[src/rtl/mem_port_arbiter_if.sv]
// Shared-memory-port bundle: fetch requester, load/store requester and the memory side.
`timescale 1ns/1ps
interface mem_port_arbiter_if #(
   parameter int ADDR_W = 64
);
   logic              f_req;
   logic [ADDR_W-1:0] f_addr;
   logic              f_ack;
   logic [31:0]       f_rdata;
   logic              d_req;
   logic              d_write;
   logic [ADDR_W-1:0] d_addr;
   logic [63:0]       d_wdata;
   logic              d_ack;
   logic [63:0]       d_rdata;
   logic              mem_en;
   logic              mem_write;
   logic [ADDR_W-1:0] mem_addr;
   logic [63:0]       mem_wdata;
   logic [63:0]       mem_rdata;
   logic              busy;

   // Arbiter side.
   modport slave (
      input  f_req, f_addr, d_req, d_write, d_addr, d_wdata, mem_rdata,
      output f_ack, f_rdata, d_ack, d_rdata, mem_en, mem_write, mem_addr, mem_wdata, busy
   );

   // Requester / memory model side.
   modport master (
      output f_req, f_addr, d_req, d_write, d_addr, d_wdata, mem_rdata,
      input  f_ack, f_rdata, d_ack, d_rdata, mem_en, mem_write, mem_addr, mem_wdata, busy
   );
endinterface

[src/rtl/mem_port_arbiter.sv]
// Round-robin arbiter sharing one memory port between instruction fetch and load/store,
// one fixed-latency access at a time with a one-cycle ack and registered read data.
//
// state    | meaning
// S_IDLE   | no access; sample requests, grant on the next edge
// S_ACCESS | mem_en high, counter runs MEM_LAT-1 .. 0, loads captured on exit
// S_DONE   | owner's ack pulses for this single cycle
`timescale 1ns/1ps
module mem_port_arbiter #(
   parameter int MEM_LAT = 2,
   parameter int ADDR_W  = 64
) (
   input  logic              clock,
   input  logic              reset,
   mem_port_arbiter_if.slave bus
);

   localparam logic [1:0] S_IDLE   = 2'd0;
   localparam logic [1:0] S_ACCESS = 2'd1;
   localparam logic [1:0] S_DONE   = 2'd2;

   localparam logic OWN_FETCH = 1'b0;
   localparam logic OWN_DATA  = 1'b1;

   localparam logic [3:0] CNT_LOAD = 4'(MEM_LAT - 1);

   logic [1:0]        state_q, state_d;
   logic [3:0]        cnt_q, cnt_d;
   logic              owner_q, owner_d;
   logic              last_q, last_d;
   logic              write_q, write_d;
   logic [ADDR_W-1:0] addr_q, addr_d;
   logic [63:0]       wdata_q, wdata_d;
   logic [31:0]       f_rdata_q, f_rdata_d;
   logic [63:0]       d_rdata_q, d_rdata_d;
   logic              grant_data;

   always_comb begin
      state_d    = state_q;
      cnt_d      = cnt_q;
      owner_d    = owner_q;
      last_d     = last_q;
      write_d    = write_q;
      addr_d     = addr_q;
      wdata_d    = wdata_q;
      f_rdata_d  = f_rdata_q;
      d_rdata_d  = d_rdata_q;
      grant_data = 1'b0;

      case (state_q)
         S_IDLE: begin
            if (bus.f_req || bus.d_req) begin
               // On contention the side that did not win last time gets the port.
               grant_data = bus.d_req && (!bus.f_req || (last_q == OWN_FETCH));
               owner_d    = grant_data ? OWN_DATA : OWN_FETCH;
               last_d     = grant_data ? OWN_DATA : OWN_FETCH;
               addr_d     = grant_data ? bus.d_addr : bus.f_addr;
               write_d    = grant_data && bus.d_write;
               wdata_d    = grant_data ? bus.d_wdata : 64'd0;
               cnt_d      = CNT_LOAD;
               state_d    = S_ACCESS;
            end
         end
         S_ACCESS: begin
            if (cnt_q == 4'd0) begin
               state_d = S_DONE;
               if (!write_q) begin
                  if (owner_q == OWN_DATA)
                     d_rdata_d = bus.mem_rdata;
                  else
                     f_rdata_d = addr_q[2] ? bus.mem_rdata[63:32] : bus.mem_rdata[31:0];
               end
            end else begin
               cnt_d = cnt_q - 4'd1;
            end
         end
         S_DONE:  state_d = S_IDLE;
         default: state_d = S_IDLE;
      endcase
   end

   always_ff @(posedge clock or posedge reset) begin
      if (reset) begin
         state_q   <= S_IDLE;
         cnt_q     <= 4'd0;
         owner_q   <= OWN_FETCH;
         last_q    <= OWN_DATA;
         write_q   <= 1'b0;
         addr_q    <= '0;
         wdata_q   <= 64'd0;
         f_rdata_q <= 32'd0;
         d_rdata_q <= 64'd0;
      end else begin
         state_q   <= state_d;
         cnt_q     <= cnt_d;
         owner_q   <= owner_d;
         last_q    <= last_d;
         write_q   <= write_d;
         addr_q    <= addr_d;
         wdata_q   <= wdata_d;
         f_rdata_q <= f_rdata_d;
         d_rdata_q <= d_rdata_d;
      end
   end

   // Strobes decode straight from the state register so reset removes them without waiting for an edge.
   assign bus.mem_en    = (state_q == S_ACCESS);
   assign bus.mem_write = (state_q == S_ACCESS) && write_q;
   assign bus.mem_addr  = addr_q;
   assign bus.mem_wdata = wdata_q;
   assign bus.f_ack     = (state_q == S_DONE) && (owner_q == OWN_FETCH);
   assign bus.d_ack     = (state_q == S_DONE) && (owner_q == OWN_DATA);
   assign bus.f_rdata   = f_rdata_q;
   assign bus.d_rdata   = d_rdata_q;
   assign bus.busy      = (state_q != S_IDLE);

endmodule

[src/flat_wrapper.sv]
// flat-port wrapper written by rule: the top's interface ports become plain ports
module mem_port_arbiter_flat 
#(
   parameter int MEM_LAT = 2,
   parameter int ADDR_W  = 64
)
  (clock, reset, bus_f_req, bus_f_addr, bus_d_req, bus_d_write, bus_d_addr, bus_d_wdata, bus_mem_rdata, bus_f_ack, bus_f_rdata, bus_d_ack, bus_d_rdata, bus_mem_en, bus_mem_write, bus_mem_addr, bus_mem_wdata, bus_busy);
  mem_port_arbiter_if #(.ADDR_W(ADDR_W)) bus_i ();
  input  logic clock;
  input  logic reset;
  input wire logic [$bits(bus_i.f_req)-1:0] bus_f_req;
  input wire logic [$bits(bus_i.f_addr)-1:0] bus_f_addr;
  input wire logic [$bits(bus_i.d_req)-1:0] bus_d_req;
  input wire logic [$bits(bus_i.d_write)-1:0] bus_d_write;
  input wire logic [$bits(bus_i.d_addr)-1:0] bus_d_addr;
  input wire logic [$bits(bus_i.d_wdata)-1:0] bus_d_wdata;
  input wire logic [$bits(bus_i.mem_rdata)-1:0] bus_mem_rdata;
  output wire logic [$bits(bus_i.f_ack)-1:0] bus_f_ack;
  output wire logic [$bits(bus_i.f_rdata)-1:0] bus_f_rdata;
  output wire logic [$bits(bus_i.d_ack)-1:0] bus_d_ack;
  output wire logic [$bits(bus_i.d_rdata)-1:0] bus_d_rdata;
  output wire logic [$bits(bus_i.mem_en)-1:0] bus_mem_en;
  output wire logic [$bits(bus_i.mem_write)-1:0] bus_mem_write;
  output wire logic [$bits(bus_i.mem_addr)-1:0] bus_mem_addr;
  output wire logic [$bits(bus_i.mem_wdata)-1:0] bus_mem_wdata;
  output wire logic [$bits(bus_i.busy)-1:0] bus_busy;
  assign bus_i.f_req = bus_f_req;
  assign bus_i.f_addr = bus_f_addr;
  assign bus_i.d_req = bus_d_req;
  assign bus_i.d_write = bus_d_write;
  assign bus_i.d_addr = bus_d_addr;
  assign bus_i.d_wdata = bus_d_wdata;
  assign bus_i.mem_rdata = bus_mem_rdata;
  assign bus_f_ack = bus_i.f_ack;
  assign bus_f_rdata = bus_i.f_rdata;
  assign bus_d_ack = bus_i.d_ack;
  assign bus_d_rdata = bus_i.d_rdata;
  assign bus_mem_en = bus_i.mem_en;
  assign bus_mem_write = bus_i.mem_write;
  assign bus_mem_addr = bus_i.mem_addr;
  assign bus_mem_wdata = bus_i.mem_wdata;
  assign bus_busy = bus_i.busy;
  mem_port_arbiter #(.MEM_LAT(MEM_LAT), .ADDR_W(ADDR_W)) u_core (.clock(clock), .reset(reset), .bus(bus_i));
endmodule
[config.mk]
export PLATFORM = ihp-sg13g2
export DESIGN_NAME = mem_port_arbiter_flat
export DESIGN_NICKNAME = d
export VERILOG_FILES = /design/src/rtl/mem_port_arbiter_if.sv /design/src/rtl/mem_port_arbiter.sv /design/src/flat_wrapper.sv
export SDC_FILE = /design/constraint.sdc
export NUM_CORES = 1
export LEC_CHECK = 0
export BUFFER_PORTS_ARGS = -buffer_cell sg13g2_buf_4
export CAP_MARGIN = 30
export CORE_UTILIZATION = 48
export CTS_CLUSTER_DIAMETER = 150
export CTS_CLUSTER_SIZE = 4
export DETAILED_ROUTE_END_ITERATION = 7
export HOLD_SLACK_MARGIN = 0.12
export PLACE_DENSITY_LB_ADDON = 0.25
export SYNTH_ARGS = -nofsm -noshare
export SYNTH_HDL_FRONTEND = slang
export SYNTH_SLANG_ARGS = --single-unit
[constraint.sdc]
create_clock -name clock -period 6.5 [get_ports clock]
set_clock_uncertainty 0.1 [all_clocks]
set_input_delay 0.65 -clock clock [delete_from_list [all_inputs] [get_ports clock]]
set_output_delay 0.65 -clock clock [all_outputs]
set_load 0.02 [all_outputs]
# Yosys cells after proc, flatten, opt, wreduce, memory -nomap -nowiden
# Cells that the tools add are included.
# classes
add_sub_neg	1
mul	0
div_mod_pow	0
magnitude_cmp	0
n_eq_ne	5
shifts	0
muxes	10
bitwise	3
reduce_logical	17
# ops
op	n
$mux 64	2
$mux 32	1
$mux 4	2
$pmux 4 s2	1
$reduce_and 4->1	2
$logic_and 1x1->1	5
$logic_not 4->1	1
$mux 2	2
$ne 2x1->1 const B	2
$pmux 2 s2	1
$reduce_and 2->1	2
$reduce_bool 2->1	2
$sub 4x1->4 const B	1
$not 1->1	3
$reduce_and 3->1	1
$eq 2x1->1 const B	1
$eq 2x2->1 const B	1
$logic_not 2->1	1
$logic_or 1x1->1	2
$ne 2x2->1 const B	1
$logic_not 1->1	1
$mux 1	1
# word_totals
register_bits	233
latchBits	0
ram_bits	0
rom_bits	0
in_bits	261
out_inout_bits	229
wordCells	45
n_memories	0

# Depth between registers and ports, before layout
# Gate-level depths: netlist of run 1.
# logic_depth
word_depth	4
ltp_mapped	8
ltp_nobuf	6

# Worst setup path after synthesis of run 1
# Ideal clock, no wire load.
# synth_timing
path_kind	input -> register
startpoint	in bus_f_req
endpoint	reg u_core.addr_q[10], in the netlist u_core.bus.mem_addr[10]
setup_ns	0.117
arrival_time_ns	1.184
required_ns	6.283
slack_ns	5.099
cell_stages	7
path_buffers	3
path_cell_list	nand2b_1 and3_1 buf_2 buf_8 buf_4 a22oi_1 nand2_1
# synth_between
elab_chain_cells	4
elab_cells_between_ends	6
classes_between	1 x mux; 5 x reduce/logical
# synth_lines
item	line_no	text
from (decl)	flat_wrapper.sv:11	input wire logic [$bits(bus_i.f_req)-1:0] bus_f_req;
$logic_not 1->1	mem_port_arbiter.sv:54	grant_data = bus.d_req && (!bus.f_req || (last_q == OWN_FETCH));
$logic_or 1x1->1	mem_port_arbiter.sv:54	
$logic_and 1x1->1	mem_port_arbiter.sv:54	
$mux 64	mem_port_arbiter.sv:57	addr_d = grant_data ? bus.d_addr : bus.f_addr;
to (signal assigned)	mem_port_arbiter.sv:99	addr_q <= addr_d;
to (decl)	mem_port_arbiter.sv:32	logic [ADDR_W-1:0] addr_q, addr_d;
# Several ways; a longest one is shown, not always the timed one.
# A chain may end at the register's enable or synchronous reset.

==> impl_metrics.json, run 1 <==
{
  "holdWs_ps": 183,
  "synth_top_area_share": 0.632,
  "die_h_um": 229,
  "violations": "max-fanout violations",
  "drv_fanout": 1,
  "h-tree-depth": 4,
  "finalWeightedCongestion": 0.636,
  "peakVddDrop_uv": 5450,
  "seq_area_frac_synth": 0.632,
  "postCtsSetupRepairBufs": 0,
  "rows": 50,
  "sw_frac_of_total": 0.256,
  "crit_path_end": "u_core.bus.f_rdata[3]$_DFFE_PP0P_",
  "dp_hpwl_mm": 40.7,
  "rsz0062_at_grt": "no",
  "ant_nets": 0,
  "stdcell_area_um2": 28700,
  "drv_cap": 0,
  "clkPwrFrac": 0.315,
  "power_density_nw_per_um2": 266,
  "grt_pass1_vias": 9195,
  "placed_cell_area_um2": 25000,
  "cts_buffer_depth": 3,
  "hold_class": "reg -> reg",
  "crit_fanout": 8,
  "p_sw_mw": 1.95,
  "synthXorXnorAreaFrac": 0,
  "synth_comb_area_leader": "simple AND/OR/NAND/NOR gates",
  "synth_compound_area_frac": 0.120,
  "criticalPathCategory": "in -> async",
  "drt_pass1_iterations": 5,
  "grt_pass1_wl_mm": 73.6,
  "leakagePower_nw": 838,
  "die_w_um": 229,
  "period_needed_ps": 2090,
  "regToRegSetupSlack_ps": 4580,
  "area_growth_pct": 58.8,
  "routedWlPerCell_um": 34.6,
  "crit_required_ps": 6590,
  "instances_no_fill": 1474,
  "relSlewSlack": 0.848,
  "cts_tree": "built",
  "antenna_found_initial": 0,
  "netlist_area_um2": 18100,
  "cts_made_buffers": 76,
  "worstRegToRegCells": 8,
  "wl_metal2_mm": 27.2,
  "rr_startpoint": "u_core.state_q[0]$_DFFE_PP0P_",
  "post-synth-top-count-cell": "dfrbpq_1",
  "min_period_over_period": 0.322,
  "power_mw": 7.63,
  "intPower_mw": 5.68,
  "final-seq-area_um2": 11400,
  "synth_simple_gate_area_share": 0.128,
  "arrival_ps": 2190,
  "dp_slack_ps": 4020,
  "cts_resized": 0,
  "fin_tns_setup_ps": 0,
  "path_clk_slew_ps": 20,
  "yosysUniqueCellTypes": 29,
  "root_buffer": "buf_8",
  "num_tap_cells": 0,
  "status": "finished with violations",
  "drtIter0Drc": 445,
  "postSynthAreaPerCell_um2": 21.3,
  "drcViolationCount": 0,
  "setup_ws_ps": 4410,
  "dr_wl_metal3_mm": 22.8,
  "synth_commonest_cells": "233 x dfrbpq_1, 162 x nand2_1, 67 x a21o_1",
  "port_buffers": 489,
  "pwr-share-seq": 0.404,
  "finalHoldViolations": 0,
  "hold_path_depth": 2,
  "syn_inst": 849,
  "io_pins": 490,
  "insertion_delay_ps": 380,
  "n_antenna_cell": 0,
  "synth_area_leaders": "dfrbpq_1 63%, nand2_1 6.5%, mux2_1 6.0%",
  "start_kind": "input pin",
  "synth_ff_type": "dfrbpq_1",
  "cts_sinks": 233,
  "multiInputGateArea_um2": 5660,
  "max_freq_ghz": 0.478,
  "routed_wirelength_mm": 51.0,
  "wl_metal4_um": 951,
  "grt_max_degree": 17,
  "track_usage": 0.126,
  "yosysTopAreaCell": "dfrbpq_1",
  "dieArea_um2": 52400,
  "post_route_cells_drive_above_1_share": 0.393,
  "fin_nets": 1730,
  "slew_violations": 0,
  "vias_per_cell": 5.77,
  "start_util": 0.494,
  "dp_cells": 1391,
  "fillers": 1307,
  "worst_pin_slew_ps": 381,
  "final_util": 0.785,
  "grt_overflow": 0,
  "syn_nets": 1110,
  "vias": 8509,
  "synth_warnings": 1,
  "setup_viol": 0,
  "hold_buffers": 0,
  "synth_mux_area_frac": 0.0647,
  "combinationalPowerShare": 0.282,
  "r2r_end": "u_core.bus.mem_wdata[40]$_DFFE_PP0P_",
  "core_area_um2": 36600,
  "end_kind": "asynchronous set/reset pin",
  "ys_ff_latch": 233,
  "crit_path_start": "reset",
  "topRoutingLayerUsed": "Metal5"
}
## placed cells by master, fill, tap and decap left out, types with 32 or more instances in the layout
| cell type | Yosys | layout |
|---|---|---|
| a21o_1 | 67 | 67 |
| a21oi_1 | 32 | 32 |
| a22oi_1 | 65 | 65 |
| and2_1 | 65 | 65 |
| buf_1 | 17 | 114 |
| buf_16 | 6 | 80 |
| buf_4 | 8 | 489 |
| dfrbpq_1 | 233 | 233 |
| mux2_1 | 60 | 60 |
| nand2_1 | 162 | 162 |
| nor2b_1 | 34 | 34 |
| o21ai_1 | 36 | 36 |
## cell families (layout without fill, tap and decap cells)
| group | Yosys count | in the layout |
|---|---|---|
| multiplexers | 64 | 64 |
| buffers and inverters | 67 | 692 |
| AO/OA/AOI/OAI | 200 | 200 |
| AND/OR/NAND/NOR | 285 | 285 |
| flip-flops | 233 | 233 |
## flip-flops by register name, indices dropped and copies added, names as in the netlist
name                  count
u_core.bus.d_rdata       64
u_core.bus.mem_addr      64
u_core.bus.mem_wdata     64
u_core.bus.f_rdata       32
u_core.cnt_q              4
u_core.state_q            2
u_core.last_q             1
u_core.owner_q            1
u_core.write_q            1
## critical path, cell delays in order
cell	delay (ps)
buf_4	60
inv_1	140
buf_1	210
buf_1	210
buf_1	240
buf_1	240
buf_1	200
buf_1	240
## how the worst min path moves through the flow
stage | slack, ps | end | startpoint
after CTS | 180 | u_core.bus.f_rdata[6]$_DFFE_PP0P_ | u_core.bus.f_rdata[6]$_DFFE_PP0P_
after global placement | 180 | u_core.bus.f_rdata[31]$_DFFE_PP0P_ | u_core.bus.f_rdata[31]$_DFFE_PP0P_
after floorplan | 180 | u_core.cnt_q[3]$_DFFE_PP0P_ | u_core.cnt_q[3]$_DFFE_PP0P_
after detailed placement | 180 | u_core.bus.f_rdata[0]$_DFFE_PP0P_ | u_core.bus.f_rdata[0]$_DFFE_PP0P_
final | 180 | u_core.bus.f_rdata[6]$_DFFE_PP0P_ | u_core.bus.f_rdata[6]$_DFFE_PP0P_
after global routing | 200 | u_core.bus.f_rdata[30]$_DFFE_PP0P_ | u_core.bus.f_rdata[30]$_DFFE_PP0P_
## routing by layer
| layer | GRT usage | vias to the layer above |
|---|---|---|
| Metal1 | - | 4347 |
| Metal2 | 0.310 | 4023 |
| Metal3 | 0.202 | 137 |
| Metal4 | 0.00167 | 2 |
| Metal5 | 0.000536 | - |
## power groups by stage
stage	logic, mW	clock network, mW	registers [mW]
CTS	2.16	2.41	3.08
detailed placement	2.14	0	3.08
global route	2.30	2.48	3.13
global placement	2.10	0	3.07
finish	2.15	2.40	3.08
floorplan	0.806	0	3.38
## cell type report
class,count,area share
Clock inverter,2,0.000443
Timing Repair Buffer,603,0.276
Sequential cell,233,0.398
Inverter,6,0.00139
Multi-Input combinational cell,549,0.197
Clock buffer,81,0.127
Power figures use the tool's default switching activity.
==> run 2: changes to the inputs <==
Settings changed: CORE_UTILIZATION 48 to 44.
Clock period 6.5 ns to 1.84 ns, I/O delays scaled along.
==> run 2 against run 1 <==
The run still ends with max-fanout violations unresolved. Count of clock-buffer cells in the layout unchanged. Sequential share of layout area fell by 5.4 points. Clock power grew to 3.6 times the previous value. Combinational power increased to 4.4 times the previous value. Total power rose to 3.8 times the previous value. Core utilization is 3.6 points higher. Critical endpoint is now u_core.bus.mem_addr[18]$_DFFE_PP0P_.
==> impl_metrics.json, run 2 (synthesis results as in run 1) <==
{
  "status": "finished with violations",
  "violations": "max-fanout violations",
  "max_freq_ghz": 0.560,
  "routed_wirelength_mm": 67.4,
  "root_buffer": "buf_8",
  "cp_slowest_cell": "dlygate4sd3_1",
  "worst_pin_slew_ps": 350,
  "start_util": 0.446,
  "vias_per_cell": 6.19,
  "fin_tns_setup_ps": 0,
  "io_pins": 490,
  "critPathBufInv": 3,
  "slew_violations": 0,
  "rows": 53,
  "fin_nets": 2016,
  "setup_viol": 0,
  "relSlewSlack": 0.860,
  "layout_common_cells": "492 x buf_4, 261 x dlygate4sd3_1, 233 x dfrbpq_1, 162 x nand2_1, 107 x buf_1",
  "drt_pass1_iterations": 5,
  "arrival_ps": 1940,
  "num_tap_cells": 0,
  "rr_startpoint": "u_core.state_q[0]$_DFFE_PP0P_",
  "n_antenna_cell": 0,
  "dr_wl_metal3_mm": 26.7,
  "path_clk_slew_ps": 20,
  "die_w_um": 238,
  "drcViolationCount": 0,
  "antenna_found_initial": 0,
  "min_period_over_period": 0.971,
  "dieArea_um2": 56500,
  "max_stage_delay_ps": 410,
  "grt_max_degree": 17,
  "worstRegToRegCells": 7,
  "finalHoldViolations": 0,
  "hold_path_depth": 5,
  "cp_top_family": "buffers and inverters",
  "cts_made_buffers": 76,
  "cp_cell_sequence": "nor2_2 > and3_2 > buf_2 > buf_1 > a22oi_1 > nand2_1 > dlygate4sd3_1",
  "wl_metal4_mm": 4.41,
  "drtIter0Drc": 954,
  "finalWeightedCongestion": 0.638,
  "insertion_delay_ps": 380,
  "grt_pass1_wl_mm": 98.2,
  "die_h_um": 238,
  "h-tree-depth": 4,
  "vias": 10900,
  "period_needed_ps": 1790,
  "end_kind": "flip-flop",
  "crit_fanout": 8,
  "hold_path_startpoint": "bus_f_req",
  "ant_nets": 0,
  "regToRegSetupSlack_ps": 50,
  "drv_cap": 0,
  "grt_pass1_vias": 11300,
  "power_mw": 29.2,
  "drv_fanout": 1,
  "area_growth_pct": 84.0,
  "hold_class": "in -> reg",
  "r2r_end": "u_core.bus.mem_addr[18]$_DFFE_PP0P_",
  "post_route_cells_drive_above_1_share": 0.349,
  "start_kind": "flip-flop",
  "wl_metal2_mm": 36.3,
  "core_area_um2": 40500,
  "fillers": 1142,
  "dp_hpwl_mm": 41.6,
  "rsz0062_at_grt": "no",
  "hold_path_end": "u_core.cnt_q[3]$_DFFE_PP0P_",
  "crit_required_ps": 1990,
  "port_buffers": 489,
  "cts_sinks": 233,
  "mostFrequentLayoutCell": "buf_4",
  "cts_tree": "built",
  "leakagePower_nw": 933,
  "cts_buffer_depth": 3,
  "routedWlPerCell_um": 38.3,
  "criticalPathCategory": "reg -> reg",
  "peakVddDrop_uv": 24100,
  "grt_overflow": 0,
  "power_density_nw_per_um2": 877,
  "track_usage": 0.155
}
run 2: cell count changes in the layout (fill, tap and decap cells not counted), sizes merged:
cell / before / now
dlygate4sd3: 0 / 261
buf: 684 / 709
run 2: how the worst max path moves through the flow:
stage          depth (start not counted)                             endpoint                           from
4_1_cts                                7  u_core.bus.mem_addr[34]$_DFFE_PP0P_  u_core.state_q[0]$_DFFE_PP0P_
5_1_grt                                7   u_core.bus.mem_addr[5]$_DFFE_PP0P_  u_core.state_q[0]$_DFFE_PP0P_
2_1_floorplan                          1    u_core.bus.d_rdata[0]$_DFFE_PP0P_                          reset
3_5_place_dp                           6   u_core.bus.d_rdata[26]$_DFFE_PP0P_    u_core.cnt_q[2]$_DFFE_PP0P_
3_3_place_gp                           6   u_core.bus.d_rdata[41]$_DFFE_PP0P_    u_core.cnt_q[2]$_DFFE_PP0P_
6_report                               7  u_core.bus.mem_addr[18]$_DFFE_PP0P_  u_core.state_q[0]$_DFFE_PP0P_
run 2: area by class of cell:
cell class,count,area [µm²],area share
repair buffers,889,12500,0.375
clock buffers,81,3650,0.110
clock inverters,2,12.7,0.000382
flip-flops and latches,233,11400,0.343
multi-input cells,549,5660,0.170
inverters,6,45.4,0.00136
run 2: worst min-delay path: stages:
cell and delay, ps:
buf_4 70, o21ai_1 80, buf_1 150, o21ai_1 70, nor2b_1 40
run 2: stage by stage:
stage | hold slack, ps | instances | utilization | instance area (µm²) | setup slack [ps]
after floorplan | 175 | 849 | - | 18100 | 323
after global placement | 175 | 1416 | 0.625 | 25300 | 222
after detailed placement | 178 | 1416 | 0.625 | 25300 | 208
after CTS | 129 | 1760 | 0.820 | 33200 | 17.3
after global routing | 155 | 1760 | 0.821 | 33200 | 1.44
final | 150 | 1760 | 0.821 | 33200 | 53.6
run 2: timing repair:
action / CTS / global route
resized for setup: 0 / 14
hold buffers: 261 / 0
endpoints found under the hold margin: 243 / 0
setup buffers: 0 / 0
endpoints found under the setup margin: 0 / 52
run 2: layer usage:
layer   vias up  part of all wire  GRT usage
Metal2     5428              0.54      0.413
Metal3      524              0.40      0.212
Metal5        -           0.00055          0
Metal4        8             0.065     0.0182
Metal1     4927                 -          -
run 2: where the power goes:
group          internal (mW)  switching [mW]
clock network           6.33            2.31
logic                   4.95            4.54
registers               10.0            1.03
==> run 3: changes to the inputs <==
Settings changed: BUFFER_PORTS_ARGS -buffer_cell sg13g2_buf_4 to -buffer_cell sg13g2_buf_2, CORE_UTILIZATION 44 to 40.
==> run 3 against run 2 <==
The flow still finishes with violations (max-fanout violations). Global-route usage fell by 3.1 points. Final cell count grew 0.51%. Die area increased by 8.5%. Sequential power about the same. Clock power fell by 0.8%. Core utilization is 13 points lower. First-iteration DRC count is 23% lower. Critical endpoint is now u_core.bus.mem_addr[10]$_DFFE_PP0P_.
==> impl_metrics.json, run 3 (synthesis results as in run 1) <==
{
  "end_kind": "flip-flop",
  "crit_required_ps": 2000,
  "finalWeightedCongestion": 0.605,
  "area_growth_pct": 69.8,
  "drtIter0Drc": 734,
  "r2r_end": "u_core.bus.mem_addr[10]$_DFFE_PP0P_",
  "port_buffers": 489,
  "drcViolationCount": 0,
  "ant_nets": 0,
  "rows": 55,
  "insertion_delay_ps": 380,
  "grt_max_degree": 17,
  "grt_pass1_wl_mm": 86.2,
  "routedWlPerCell_um": 33.7,
  "cts_tree": "built",
  "dr_wl_metal3_mm": 23.7,
  "final-seq-area_um2": 11400,
  "regToRegSetupSlack_ps": 70,
  "cts_sinks": 233,
  "hold_class": "reg -> reg",
  "cp_cell_sequence": "nor2_1 > and3_2 > buf_2 > buf_1 > a22oi_1 > nand2_1 > dlygate4sd3_1",
  "vias_per_cell": 5.83,
  "antenna_found_initial": 0,
  "cts_made_buffers": 76,
  "path_depth": 7,
  "path_clk_slew_ps": 20,
  "cts_buffer_depth": 3,
  "criticalPathCategory": "reg -> reg",
  "fin_nets": 2025,
  "stdcell_area_um2": 30700,
  "status": "finished with violations",
  "core_area_um2": 44100,
  "setup_viol": 0,
  "io_pins": 490,
  "h-tree-depth": 4,
  "drv_fanout": 1,
  "max_freq_ghz": 0.565,
  "cp_top_family": "buffers and inverters",
  "grt_overflow": 0,
  "power_density_nw_per_um2": 900,
  "num_tap_cells": 0,
  "crit_path_end": "u_core.bus.mem_addr[10]$_DFFE_PP0P_",
  "placed_cell_area_um2": 22700,
  "worstRegToRegCells": 7,
  "rr_startpoint": "u_core.state_q[0]$_DFFE_PP0P_",
  "post_route_cells_drive_above_1_share": 0.343,
  "cp_slowest_cell": "dlygate4sd3_1",
  "arrival_ps": 1930,
  "root_buffer": "buf_8",
  "leakagePower_nw": 1210,
  "die_h_um": 248,
  "slew_violations": 0,
  "final_util": 0.695,
  "start_kind": "flip-flop",
  "drt_pass1_iterations": 4,
  "vias": 10300,
  "multiInputGateArea_um2": 5660,
  "track_usage": 0.124,
  "n_antenna_cell": 0,
  "die_w_um": 248,
  "finalHoldViolations": 0,
  "violations": "max-fanout violations",
  "worst_pin_slew_ps": 302,
  "dp_hpwl_mm": 39.6,
  "grt_pass1_vias": 10700,
  "relSlewSlack": 0.880,
  "drv_cap": 0,
  "mostFrequentLayoutCell": "buf_2",
  "wl_metal4_mm": 3.35,
  "crit_path_start": "u_core.state_q[0]$_DFFE_PP0P_",
  "peakVddDrop_uv": 31200,
  "max_stage_delay_ps": 380,
  "dieArea_um2": 61300,
  "start_util": 0.410,
  "layout_common_cells": "507 x buf_2, 262 x dlygate4sd3_1, 233 x dfrbpq_1, 162 x nand2_1, 121 x buf_1",
  "min_period_over_period": 0.962,
  "fillers": 1754,
  "period_needed_ps": 1770,
  "wl_metal2_mm": 32.5,
  "routed_wirelength_mm": 59.5,
  "critPathBufInv": 3,
  "crit_fanout": 8
}
-- run 3: how the worst min path moves through the flow --
stage	startpoint	endpoint	slack, ps	cells after the start
3_5_place_dp	u_core.bus.f_rdata[10]$_DFFE_PP0P_	u_core.bus.f_rdata[10]$_DFFE_PP0P_	180	2
3_3_place_gp	u_core.bus.f_rdata[8]$_DFFE_PP0P_	u_core.bus.f_rdata[8]$_DFFE_PP0P_	170	2
4_1_cts	u_core.bus.f_rdata[8]$_DFFE_PP0P_	u_core.bus.f_rdata[8]$_DFFE_PP0P_	180	2
5_1_grt	bus_d_req	u_core.last_q$_DFFE_PP1P_	190	5
2_1_floorplan	u_core.cnt_q[3]$_DFFE_PP0P_	u_core.cnt_q[3]$_DFFE_PP0P_	180	1
6_report	u_core.bus.f_rdata[8]$_DFFE_PP0P_	u_core.bus.f_rdata[8]$_DFFE_PP0P_	180	2
-- run 3: metrics by stage --
| stage | worst slack (ps) | power [mW] | hold slack [ps] | instances | TNS, ps |
|---|---|---|---|---|---|
| after floorplan | 323 | 14.7 | 175 | 849 | 0 |
| after global placement | 378 | 17.3 | 173 | 1420 | 0 |
| after detailed placement | 320 | 17.4 | 177 | 1420 | 0 |
| after CTS | 11.8 | 27.3 | 183 | 1765 | 0 |
| after global routing | -6.36 | 28.6 | 186 | 1769 | -6.36 |
| final | 70.0 | 27.6 | 180 | 1769 | 0 |
-- run 3: worst reg2reg max path, delay by kind of cell, from the launching register on --
family / cells / stage delay, ps
AND/OR/NAND/NOR: 3 / 470
AO/OA/AOI/OAI: 1 / 140
flip-flops: 1 / 220
buffers and inverters: 3 / 730
-- run 3: layout make-up --
| class | count | share of cell area |
|---|---|---|
| clock buffers | 81 | 0.119 |
| clock inverters | 2 | 0.000414 |
| inverters | 6 | 0.00148 |
| multi-input cells | 549 | 0.184 |
| flip-flops and latches | 233 | 0.372 |
| repair buffers | 898 | 0.322 |
-- run 3: what timing repair did --
action,CTS,global route
hold buffers,262,0
setup endpoints to repair,0,57
setup buffers,0,4
endpoints found under the hold margin,240,0
resized for setup,0,11
-- run 3: per-layer routing --
| layer | vias to the layer above | part of all wire | track usage |
|---|---|---|---|
| Metal1 | 4947 | - | - |
| Metal2 | 4946 | 0.55 | 0.329 |
| Metal3 | 419 | 0.40 | 0.173 |
| Metal4 | 2 | 0.056 | 0.0121 |
| Metal5 | - | 0.000084 | 0 |
-- run 3: power by group --
group          internal [mW]  switching [mW]  total, mW
combinational           4.00            4.17       8.17
sequential              10.0           0.863       10.9
clock                   6.33            2.24       8.57
total                   20.3            7.28       27.6
